**src/rtl/dclk_monitor_if.sv**
```systemverilog
// ----------------------------------------------------------------------------
// dclk_monitor_if
// Groups the sampled divided clock and the measurement results of the dclk
// monitor into one bundle.
//   dclk_i     divided, gated clock, sampled as data in the clk_i domain
//   period_o   last measured dclk period, in clk_i cycles
//   high_o     last measured dclk high time, in clk_i cycles
//   valid_o    one-cycle pulse when period_o/high_o update
//   change_o   one-cycle pulse with valid_o when the period differs
//   stopped_o  level, no dclk rising edge within the timeout window
// Modports:
//   master  the monitor: consumes dclk_i, drives the results
//   slave   the divider/consumer side: drives dclk_i, reads the results
// ----------------------------------------------------------------------------
interface dclk_monitor_if #(
  parameter int CNT_W = 16
);
  logic             dclk_i;
  logic [CNT_W-1:0] period_o;
  logic [CNT_W-1:0] high_o;
  logic             valid_o;
  logic             change_o;
  logic             stopped_o;

  modport master (
    input  dclk_i,
    output period_o,
    output high_o,
    output valid_o,
    output change_o,
    output stopped_o
  );

  modport slave (
    output dclk_i,
    input  period_o,
    input  high_o,
    input  valid_o,
    input  change_o,
    input  stopped_o
  );
endinterface

```
**src/rtl/dclk_monitor.sv**
```systemverilog
// ----------------------------------------------------------------------------
// dclk_monitor
// Measures period and high time of a divided, enable-gated clock that is
// sampled as ordinary data in the clk_i domain, flags period changes and
// flags when the divided clock stops.
// Ports:
//   clk_i  system clock, the only clock
//   rst_i  synchronous active-high reset
//   mon    dclk_monitor_if.master: dclk_i in, period/high/valid/change/stopped out
// Parameters:
//   CNT_W    width of the counters and the measurement outputs
//   TIMEOUT  clk_i cycles without a dclk rise before dclk is declared stopped
//            (3 .. 2**CNT_W-1, which also keeps the period counter from wrapping)
// ----------------------------------------------------------------------------
module dclk_monitor #(
  parameter int CNT_W   = 16,
  parameter int TIMEOUT = 1000
) (
  input  logic           clk_i,
  input  logic           rst_i,
  dclk_monitor_if.master mon
);

  localparam logic [1:0] ST_IDLE = 2'd0;  // no reference edge yet
  localparam logic [1:0] ST_MEAS = 2'd1;  // counting since the last rise
  localparam logic [1:0] ST_STOP = 2'd2;  // timeout reached, waiting for dclk

  localparam logic [CNT_W-1:0] TIMEOUT_C = CNT_W'(TIMEOUT);
  localparam logic [CNT_W-1:0] ONE_C     = CNT_W'(1);

  logic [1:0]       r_state;
  logic             r_d1;
  logic             r_d2;
  logic [CNT_W-1:0] r_pcnt;
  logic [CNT_W-1:0] r_hcnt;
  logic             r_have_prev;
  logic [CNT_W-1:0] r_period;
  logic [CNT_W-1:0] r_high;
  logic             r_valid;
  logic             r_change;
  logic             r_stopped;

  logic             w_rise;

  // Rising edge of the registered dclk sample; a one-cycle glitch counts too.
  assign w_rise = r_d1 & ~r_d2;

  // Sampling pipeline, measurement counters, state machine and result registers.
  always_ff @(posedge clk_i) begin
    if (rst_i) begin
      r_state     <= ST_IDLE;
      r_d1        <= 1'b0;
      r_d2        <= 1'b0;
      r_pcnt      <= '0;
      r_hcnt      <= '0;
      r_have_prev <= 1'b0;
      r_period    <= '0;
      r_high      <= '0;
      r_valid     <= 1'b0;
      r_change    <= 1'b0;
      r_stopped   <= 1'b0;
    end else begin
      r_d1     <= mon.dclk_i;
      r_d2     <= r_d1;
      r_valid  <= 1'b0;
      r_change <= 1'b0;
      case (r_state)
        ST_IDLE: begin
          // First rise only establishes the reference; nothing is reported.
          if (w_rise) begin
            r_state <= ST_MEAS;
            r_pcnt  <= ONE_C;
            r_hcnt  <= ONE_C;
          end else begin
            r_state <= ST_IDLE;
          end
        end
        ST_MEAS: begin
          if (w_rise) begin
            r_period    <= r_pcnt;
            r_high      <= r_hcnt;
            r_valid     <= 1'b1;
            // r_period still holds the previous result here.
            r_change    <= r_have_prev && (r_pcnt != r_period);
            r_have_prev <= 1'b1;
            r_pcnt      <= ONE_C;
            r_hcnt      <= ONE_C;
          end else if (r_pcnt == TIMEOUT_C) begin
            // Counters hold; the next period after a stop is never a change.
            r_state     <= ST_STOP;
            r_stopped   <= 1'b1;
            r_have_prev <= 1'b0;
          end else begin
            r_pcnt <= r_pcnt + ONE_C;
            r_hcnt <= r_hcnt + CNT_W'(r_d1);
          end
        end
        ST_STOP: begin
          if (w_rise) begin
            r_state   <= ST_MEAS;
            r_stopped <= 1'b0;
            r_pcnt    <= ONE_C;
            r_hcnt    <= ONE_C;
          end else begin
            r_state <= ST_STOP;
          end
        end
        default: begin
          r_state     <= ST_IDLE;
          r_have_prev <= 1'b0;
          r_stopped   <= 1'b0;
        end
      endcase
    end
  end

  assign mon.period_o  = r_period;
  assign mon.high_o    = r_high;
  assign mon.valid_o   = r_valid;
  assign mon.change_o  = r_change;
  assign mon.stopped_o = r_stopped;

endmodule

```
**src/flat_wrapper.sv**
```systemverilog
// flat-port wrapper written by rule: the top's interface ports become plain ports
module dclk_monitor_flat 
#(
  parameter int CNT_W   = 16,
  parameter int TIMEOUT = 1000
)
  (clk_i, rst_i, mon_dclk_i, mon_period_o, mon_high_o, mon_valid_o, mon_change_o, mon_stopped_o);
  dclk_monitor_if #(.CNT_W(CNT_W)) mon_i ();
  input  logic clk_i;
  input  logic rst_i;
  input wire logic [$bits(mon_i.dclk_i)-1:0] mon_dclk_i;
  output wire logic [$bits(mon_i.period_o)-1:0] mon_period_o;
  output wire logic [$bits(mon_i.high_o)-1:0] mon_high_o;
  output wire logic [$bits(mon_i.valid_o)-1:0] mon_valid_o;
  output wire logic [$bits(mon_i.change_o)-1:0] mon_change_o;
  output wire logic [$bits(mon_i.stopped_o)-1:0] mon_stopped_o;
  assign mon_i.dclk_i = mon_dclk_i;
  assign mon_period_o = mon_i.period_o;
  assign mon_high_o = mon_i.high_o;
  assign mon_valid_o = mon_i.valid_o;
  assign mon_change_o = mon_i.change_o;
  assign mon_stopped_o = mon_i.stopped_o;
  dclk_monitor #(.CNT_W(CNT_W), .TIMEOUT(TIMEOUT)) u_core (.clk_i(clk_i), .rst_i(rst_i), .mon(mon_i));
endmodule
```
**config.mk**
```make
export PLATFORM = asap7
export DESIGN_NAME = dclk_monitor_flat
export DESIGN_NICKNAME = d
export VERILOG_FILES = /design/src/rtl/dclk_monitor_if.sv /design/src/rtl/dclk_monitor.sv /design/src/flat_wrapper.sv
export SDC_FILE = /design/constraint.sdc
export NUM_CORES = 1
export LEC_CHECK = 0
export ABC_AREA = 1
export BUFFER_PORTS_ARGS = -buffer_cell BUFx2_ASAP7_75t_R
export CORE_ASPECT_RATIO = 1.4
export CORE_UTILIZATION = 55
export CORNER = BC
export CTS_CLUSTER_SIZE = 24
export DETAILED_ROUTE_END_ITERATION = 7
export PLACE_DENSITY = 0.85
export SKIP_CTS_REPAIR_TIMING = 1
export SLEW_MARGIN = 20
export SYNTH_ARGS = -nofsm -noshare
export SYNTH_HDL_FRONTEND = slang
export SYNTH_SLANG_ARGS = --single-unit
```
**constraint.sdc**
```tcl
# times in ps, capacitances in fF
create_clock -name clk_i -period 200 [get_ports clk_i]
set_clock_uncertainty 20 [all_clocks]
set_input_delay 10 -clock clk_i [delete_from_list [all_inputs] [get_ports clk_i]]
set_output_delay 10 -clock clk_i [all_outputs]
set_load 10 [all_outputs]
```
==> results_dict.tcl, run 1 <==
set metrics [dict create \
    status "finished, violations left" \
    period_needed_ps 211 \
    place_hpwl_um 954 \
    diodes 0 \
    clk_latency_ps 47 \
    crit_arrival_ps 230 \
    path_class "reg2reg" \
    maxCapViolations 0 \
    cp-start-kind "flop" \
    ir_worst_vdd_v 0.00466 \
    min_path_type "in2reg" \
    yosysTopAreaCell "DFFHQNx1" \
    worstPathRequired_ps 219 \
    vias 4652 \
    place.port_buffers 37 \
    wl_per_cell_um 1.75 \
    grt_max_degree 25 \
    worst_pin_slew_ps 41.6 \
    final-max-slew-violation-count 0 \
    yosys.cell_types.count 30 \
    tns_ps -178 \
    drtIter0Drc 56 \
    syn-cell-area_sq_um 63.6 \
    final_common_cell "BUFx3" \
    final_util_pct 71.5 \
    ioPinCount 38 \
    syn_inst 522 \
    yosysWarnings 1 \
    first_pass_iters 4 \
    cts.htree.levels 3 \
    cp_max_fo 8 \
    final_nets 652 \
    fmax_mhz 4750 \
    synthToLayoutAreaGrowth_pct 25.8 \
    rsz0062_at_grt "true" \
    fin_crit_sh_pct 105 \
    die_y_um 14.7 \
    avgViaCountPerCell 6.24 \
    hold_viol 0 \
    finalPower_mw 1.24 \
    async_flop_share_pct 0 \
    fin_cells 746 \
    cts_inserted_buffers 9 \
    cts-root-buf "BUFx4" \
    grt_use_total_pct 9.49 \
    finalWirelength_um 1310 \
    cts.reportedPaths.clkPinSlew_ps 18 \
    drive_above_1_share_pct 46.5 \
    p_leak_nw 57.8 \
    clkSinkCount 72 \
    relSlewSlack_pct 87.0 \
    grt-ovfl-total 0 \
    setup_slack_ps -10.7 \
    syn_avg_cell_area_sq_um 0.122 \
    placed_cells 705 \
    yosysSeqAreaShare_pct 33.0 \
    fp.dieW_um 11.1 \
    final_cell_area_sq_um 80.0 \
    gp_congestion 0.575 \
    grt_pass1_wl_um 2000 \
    synth_nets 525 \
    regArea_sq_um 21.1 \
    clockBufferDepth 2 \
    synth_top_area_share_pct 33.0 \
    setup_violations 29 \
    grt_pass1_vias 4403 \
    violations "negative setup slack" \
    cts_tree "built" \
    initial_core_util_pct 56.8 \
    ys_top_cells_by_area "DFFHQNx1 (33%), NAND2x1 (10%), OA21x2 (9.9%), AOI21x1 (7.9%), NOR2x1 (6.7%)" \
    worst_setup_path_end_kind "flop" \
    core_sq_um 112 \
    p_per_area_nw_per_um2 15500 \
    die_area_sq_um 163 \
    nFillCells 528 \
    fp-row-count 46 \
    synth_ff_type "DFFHQNx1" \
    ant_nets 0 \
    final_cell_mix "BUFx3 (78), INVx1 (75), DFFHQNx1 (68)" \
    dpl-instance-area_sq_um 74.8 \
    multi_input_area_sq_um 37.7 \
    drcViolationCount 0 \
    synth_seq_cells 72 \
]
==> logic make-up (layout without fill, tap and decap cells) <==
logic type | after synthesis | after routing | synth area share [%]
DFF | 72 | 72 | 33.0
xor gates and xnor gates | 16 | 16 | 4.03
AOI/OAI and AO/OA | 137 | 137 | 23.2
buffers and inverters | 109 | 240 | 9.79
and+or+nand+nor | 188 | 189 | 29.9
==> per-layer routing <==
layer	up-vias	part of all wire (%)	global-route usage, %	wire (um)
M4	39	6.7	1.98	87
M6	0	0	0	0
M2	2523	33	18.1	430
M7	-	0	0	0
M1	1893	-	-	-
M3	197	58	22.8	758
M5	0	2.1	2.36	28
==> worst max-delay path, cell delays in order, from the launching register on <==
cell	delay, ps
DFFHQNx2	50
INVx2	10
AND2x4	17
INVx4	6
NAND2x2	13
BUFx3	17
OAI21x1	17
BUFx6f	21
OA21x2	20
NOR2x2	6
==> report_power, final <==
group | internal (mW) | total (mW) | switching, mW | leakage [nW]
Clock | 0.250 | 0.444 | 0.194 | 1.67
Combinational | 0.101 | 0.232 | 0.131 | 44.1
Sequential | 0.559 | 0.568 | 0.00907 | 12.0
Total | 0.910 | 1.24 | 0.334 | 57.8
==> state kept, by name, summed over array words and instances, names as in the netlist <==
| register | flops |
|---|---|
| u_core.mon.high_o | 16 |
| u_core.mon.period_o | 16 |
| u_core.r_hcnt | 16 |
| u_core.r_pcnt | 16 |
| u_core.r_state | 2 |
| u_core.mon.change_o | 1 |
| u_core.mon.stopped_o | 1 |
| u_core.mon.valid_o | 1 |
| u_core.r_d1 | 1 |
| u_core.r_d2 | 1 |
| u_core.r_have_prev | 1 |
==> synth_stat cells (2+ instances only) <==
| cell type | count |
|---|---|
| AND2x2 | 7 |
| AND2x4 | 2 |
| AND3x1 | 11 |
| AND4x1 | 3 |
| AO21x1 | 12 |
| AO21x2 | 10 |
| AOI211x1 | 3 |
| AOI21x1 | 43 |
| BUFx2 | 15 |
| BUFx3 | 5 |
| BUFx6f | 6 |
| DFFHQNx1 | 72 |
| INVx1 | 77 |
| INVx2 | 3 |
| NAND2x1 | 74 |
| NAND2x2 | 5 |
| NAND3x1 | 13 |
| NOR2x1 | 49 |
| NOR2x2 | 17 |
| NOR3x1 | 2 |
| OA21x2 | 62 |
| OAI21x1 | 6 |
| OR4x1 | 4 |
| XNOR2x2 | 10 |
| XOR2x2 | 6 |
==> path summary, 6_finish.rpt <==
path / from / endpoint / slack, ps / cells after the start
min reg2reg: u_core.mon.high_o[0]$_SDFFE_PP0P_ / u_core.mon.high_o[0]$_SDFFE_PP0P_ / 17 / 1
min: mon_dclk_i / u_core.r_d1$_SDFF_PP0_ / 3 / 6
max reg2reg: u_core.r_d1$_SDFF_PP0_ / u_core.r_pcnt[4]$_SDFFE_PP0P_ / -11 / 9
max: u_core.r_d1$_SDFF_PP0_ / u_core.r_pcnt[4]$_SDFFE_PP0P_ / -11 / 9
==> cell type report <==
class	instances	share of cell area (%)
Inverter	82	4.68
Tap cell	92	3.35
Sequential cell	72	26.3
Clock buffer	16	2.55
Multi-Input combinational cell	342	47.1
Timing Repair Buffer	142	16.0
==> per-stage QoR <==
stage / hold slack [ps] / setup WS, ps
2_1_floorplan: -7.85 / -11.3
3_3_place_gp: 4.59 / -6.21
3_5_place_dp: 4.38 / -8.33
4_1_cts: -47.1 / -9.94
5_1_grt: 0.821 / -14.4
6_report: 3.09 / -10.7
No activity file was read; power rests on OpenSTA's default activity.
==> inputs of run 2 (changes only) <==
Settings changed: PLACE_DENSITY 0.85 to 0.79.
==> results_dict.tcl, run 2 (same netlist as run 1, synthesis figures left out) <==
set metrics [dict create \
    cts-root-buf "BUFx4" \
    violations "negative setup slack" \
    p_leak_nw 57.2 \
    worstPathRequired_ps 215 \
    nFillCells 576 \
    cp-start-kind "flop" \
    status "finished, violations left" \
    fp-row-count 46 \
    fin_crit_sh_pct 103 \
    ioPinCount 38 \
    p_per_area_nw_per_um2 14500 \
    drive_above_1_share_pct 47.2 \
    top_layer "M5" \
    ant_nets 0 \
    setup_violations 33 \
    grt_pass1_vias 4192 \
    relSlewSlack_pct 82.2 \
    drtIter0Drc 56 \
    avgViaCountPerCell 6.13 \
    multi_input_area_sq_um 37.8 \
    drcViolationCount 0 \
    cp_slowest_cell "DFFHQNx1" \
    min_path_type "in2reg" \
    wl_m2_um 429 \
    final_cell_mix "BUFx3 (78), INVx1 (74), DFFHQNx1 (67)" \
    setup_slack_ps -5.46 \
    vias 4564 \
    cts_inserted_buffers 9 \
    clk_latency_ps 47 \
    place_hpwl_um 932 \
    crit_family "simple AND/OR/NAND/NOR gates" \
    final_nets 650 \
    min_path_cells 6 \
    clkSinkCount 72 \
    grt_max_degree 24 \
    cts.reportedPaths.clkPinSlew_ps 18 \
    place.port_buffers 37 \
    fmax_mhz 4870 \
    die_area_sq_um 163 \
    path_class "reg2reg" \
    cts.htree.levels 3 \
    finalWirelength_um 1240 \
    final-max-slew-violation-count 0 \
    core_sq_um 112 \
    cp_max_fo 5 \
    first_pass_iters 3 \
    ir_worst_vdd_v 0.00439 \
    rr_worst_depth 9 \
    maxCapViolations 0 \
    final_util_pct 70.9 \
    crit_arrival_ps 220 \
    period_needed_ps 205 \
    grt-ovfl-total 0 \
    wl_m4_um 75 \
    path_cells "BUFx3, NAND2x1, NOR2x1, NAND2x1, NOR2x2, AOI21x1, BUFx6f, NAND2x2, AOI21x1" \
    finalPower_mw 1.15 \
    grt_pass1_wl_um 1900 \
    hold_viol 0 \
    initial_core_util_pct 56.8 \
    path_depth 9 \
    final_common_cell "BUFx3" \
    cts_tree "built" \
    synthToLayoutAreaGrowth_pct 24.8 \
    die_y_um 14.7 \
    clockBufferDepth 2 \
    regArea_sq_um 21.1 \
    gp_congestion 0.554 \
    worst_pin_slew_ps 56.9 \
    fp.dieW_um 11.1 \
    m3_length_um 694 \
    worstPathBufferInverterCount 2 \
    max_stage_delay_ps 40 \
    worst_setup_path_end_kind "flop" \
    grt_use_total_pct 9.13 \
    wl_per_cell_um 1.66 \
    rsz0062_at_grt "true" \
    diodes 0 \
]
run 2: cell types whose count changed in the layout (fill, tap and decap cells not counted), moves of 2 or more:
| cell | delta |
|---|---|
| NOR2x1 | -3 |
| INVx3 | +2 |
| BUFx12 | -3 |
| NOR2x2 | +3 |
| AND2x2 | +2 |
| AND2x4 | -2 |
run 2: metal layers:
layer,GRT usage [%],up-vias
M4,1.98,36
M2,17.9,2470
M5,2.64,0
M6,0,0
M3,21.2,168
M7,0,-
M1,-,1890
run 2: worst paths after layout:
path,start,to,slack [ps]
worst max-delay path,u_core.r_pcnt[4]$_SDFFE_PP0P_,u_core.r_hcnt[13]$_SDFFE_PP0P_,-5
worst min-delay path,mon_dclk_i,u_core.r_d1$_SDFF_PP0_,4
worst max register to register,u_core.r_pcnt[4]$_SDFFE_PP0P_,u_core.r_hcnt[13]$_SDFFE_PP0P_,-5
worst min register to register,u_core.mon.high_o[0]$_SDFFE_PP0P_,u_core.mon.high_o[0]$_SDFFE_PP0P_,17
run 2: per-stage QoR:
step | worst slack (ps) | area, sq um | TNS (ps) | instances | hold WS (ps)
floorplan | -11.3 | 64.2 | -208 | 522 | -7.85
finish | -5.46 | 79.4 | -79.6 | 744 | 4.46
detailed placement | -8.92 | 73.6 | -263 | 693 | 5.55
CTS | -8.89 | 75.1 | -160 | 709 | -45.6
global route | -10.5 | 79.4 | -348 | 744 | 3.11
global placement | -7.29 | 73.6 | -160 | 693 | 5.74
run 2: worst min-delay path, delay by kind of cell:
family | cells | cell delay, ps
buffers and inverters | 5 | 59
AND/OR/NAND/NOR | 1 | 13
run 2: where the power goes:
part	leakage, nW	total [mW]	internal (mW)	switching, mW
combinational	44.0	0.228	0.0988	0.130
clock	1.13	0.356	0.161	0.195
sequential	12.1	0.567	0.558	0.00889
total	57.2	1.15	0.818	0.333
run 2: layout make-up:
cell class / count / area share (%)
multi-input combinational: 342 / 47.6
tap: 92 / 3.38
clock inverter: 2 / 0.184
sequential: 72 / 26.5
clock buffer: 14 / 1.78
inverter: 82 / 4.74
timing repair buffer: 140 / 15.8
==> inputs of run 3 (changes only) <==
Settings changed: ABC_AREA 1 to unset, CORE_UTILIZATION 55 to 54, PLACE_DENSITY 0.79 to 0.78.
==> results_dict.tcl, run 3 <==
set metrics [dict create \
    rsz0062_at_grt "true" \
    worstPathRequired_ps 218 \
    yosysWarnings 1 \
    async_flop_share_pct 0 \
    avgViaCountPerCell 6.68 \
    worst_pin_slew_ps 42.9 \
    vias 3981 \
    ys_top_cells_by_area "DFFHQNx1 (40%), OA211x2 (10%), AO21x1 (7.0%), INVx1 (6.3%), XOR2x2 (4.6%)" \
    finalPower_mw 1.11 \
    worst_setup_path_end_kind "flop" \
    m3_length_um 605 \
    cts.htree.levels 3 \
    synth_seq_cells 72 \
    yosys.cell_count.top_type "INVx1" \
    crit_arrival_ps 234 \
    die_y_um 13.6 \
    drcViolationCount 0 \
    fp.dieW_um 10.3 \
    place_hpwl_um 819 \
    p_per_area_nw_per_um2 17200 \
    grt_use_total_pct 9.62 \
    wl_m4_um 77 \
    first_pass_iters 4 \
    grt_pass1_vias 3737 \
    setup_slack_ps -15.7 \
    hold_viol 0 \
    status "finished, violations left" \
    clkSinkCount 72 \
    p_leak_nw 47.6 \
    yosysSeqAreaShare_pct 40.1 \
    synth_nets 416 \
    min_path_type "in2reg" \
    relSlewSlack_pct 86.6 \
    fin_cells 596 \
    nFillCells 490 \
    initial_core_util_pct 55.9 \
    final-max-slew-violation-count 0 \
    die_area_sq_um 141 \
    period_needed_ps 216 \
    syn_inst 413 \
    fin_crit_sh_pct 108 \
    clockBufferDepth 2 \
    diodes 0 \
    drive_above_1_share_pct 44.3 \
    fp-row-count 42 \
    ir_worst_vdd_v 0.00519 \
    cp-start-kind "flop" \
    synth_top_area_share_pct 40.1 \
    place.port_buffers 37 \
    finalWirelength_um 1090 \
    wl_per_cell_um 1.83 \
    synth_ff_type "DFFHQNx1" \
    final_common_cell "INVx1" \
    cts-root-buf "BUFx4" \
    violations "negative setup slack" \
    gp_congestion 0.632 \
    grt_pass1_wl_um 1730 \
    yosysTopAreaCell "DFFHQNx1" \
    final_nets 511 \
    hold-worst-slack_ps 1.96 \
    fmax_mhz 4640 \
    final_cell_mix "INVx1 (75), DFFHQNx1 (67), BUFx3 (59)" \
    yosys-top-cells-count "INVx1 (75), DFFHQNx1 (72), OA211x2 (45), AO21x1 (42)" \
    grt-ovfl-total 0 \
    synthToLayoutAreaGrowth_pct 22.7 \
    core_sq_um 93.7 \
    syn_avg_cell_area_sq_um 0.127 \
    tns_ps -213 \
    maxCapViolations 0 \
    wl_m2_um 371 \
    cts.reportedPaths.clkPinSlew_ps 17 \
    yosys.cell_types.count 33 \
    cts_inserted_buffers 9 \
    clk_latency_ps 47 \
    ioPinCount 38 \
    cp_max_fo 3 \
    drtIter0Drc 83 \
    path_class "reg2reg" \
    syn-cell-area_sq_um 52.3 \
    setup_violations 30 \
    grt_max_degree 34 \
    cts_tree "built" \
    ant_nets 0 \
    placed_cells 561 \
]
==> run 3: cell types whose count changed after synthesis, moves of 11 or more <==
cell,delta
AO21x1,+30
AOI21x1,-37
NAND2x1,-68
NAND3x1,-12
NOR2x1,-43
NOR2x2,-17
OA211x2,+45
OA21x2,-56
OAI21x1,+11
OR3x1,+23
==> run 3: kinds of logic (layout without fill, tap and decap cells) <==
group | Yosys count | count (layout) | share of synthesized area, %
xor gates and xnor gates | 17 | 17 | 5.24
DFF | 72 | 72 | 40.1
and+or+nand+nor | 94 | 94 | 17.9
AOI/OAI and AO/OA | 120 | 120 | 24.5
buffers and inverters | 110 | 209 | 12.3
==> run 3: per-stage QoR <==
step	setup slack, ps	utilization (%)	instance area (sq um)
4_1_cts	-17.7	66.2	62.0
3_3_place_gp	-15.6	64.5	60.4
6_report	-15.7	68.6	64.2
2_1_floorplan	-23.8	-	52.7
3_5_place_dp	-18.1	64.5	60.4
5_1_grt	-18.3	68.6	64.2
==> run 3: cell type report <==
type | instances | area, sq um | share of cell area, %
Clock buffer | 15 | 1.60 | 2.50
Sequential cell | 72 | 21.1 | 32.8
Multi-Input combinational cell | 231 | 25.2 | 39.2
Timing Repair Buffer | 119 | 10.6 | 16.5
Tap cell | 84 | 2.45 | 3.81
Inverter | 75 | 3.28 | 5.11
==> run 3: per-layer routing <==
layer,GRT usage (%),part of all wire (%)
M5,3.89,3.4
M2,17.9,34
M6,0,0
M4,2.74,7.1
M3,21.9,55
M7,0,0
==> run 3: power by group <==
group | internal, mW | switching (mW)
sequential | 0.558 | 0.00713
clock | 0.184 | 0.183
combinational | 0.0783 | 0.0969
total | 0.820 | 0.287
==> run 3: worst paths after layout <==
path	to	depth (start not counted)	start	slack (ps)
worst max-delay path	u_core.r_pcnt[15]$_SDFFE_PP0P_	6	u_core.r_pcnt[9]$_SDFFE_PP0P_	-16
worst min-delay path	u_core.r_d1$_SDFF_PP0_	6	mon_dclk_i	2
worst max register to register	u_core.r_pcnt[15]$_SDFFE_PP0P_	6	u_core.r_pcnt[9]$_SDFFE_PP0P_	-16
worst min register to register	u_core.r_have_prev$_SDFFE_PP0P_	2	u_core.r_have_prev$_SDFFE_PP0P_	27
==> run 3: worst max-delay path, stage by stage (launching register included) <==
cell	delay, ps
DFFHQNx1	49
BUFx3	20
OR5x1	30
OR4x1	28
OR4x1	28
OR3x1	23
AOI21x1	9
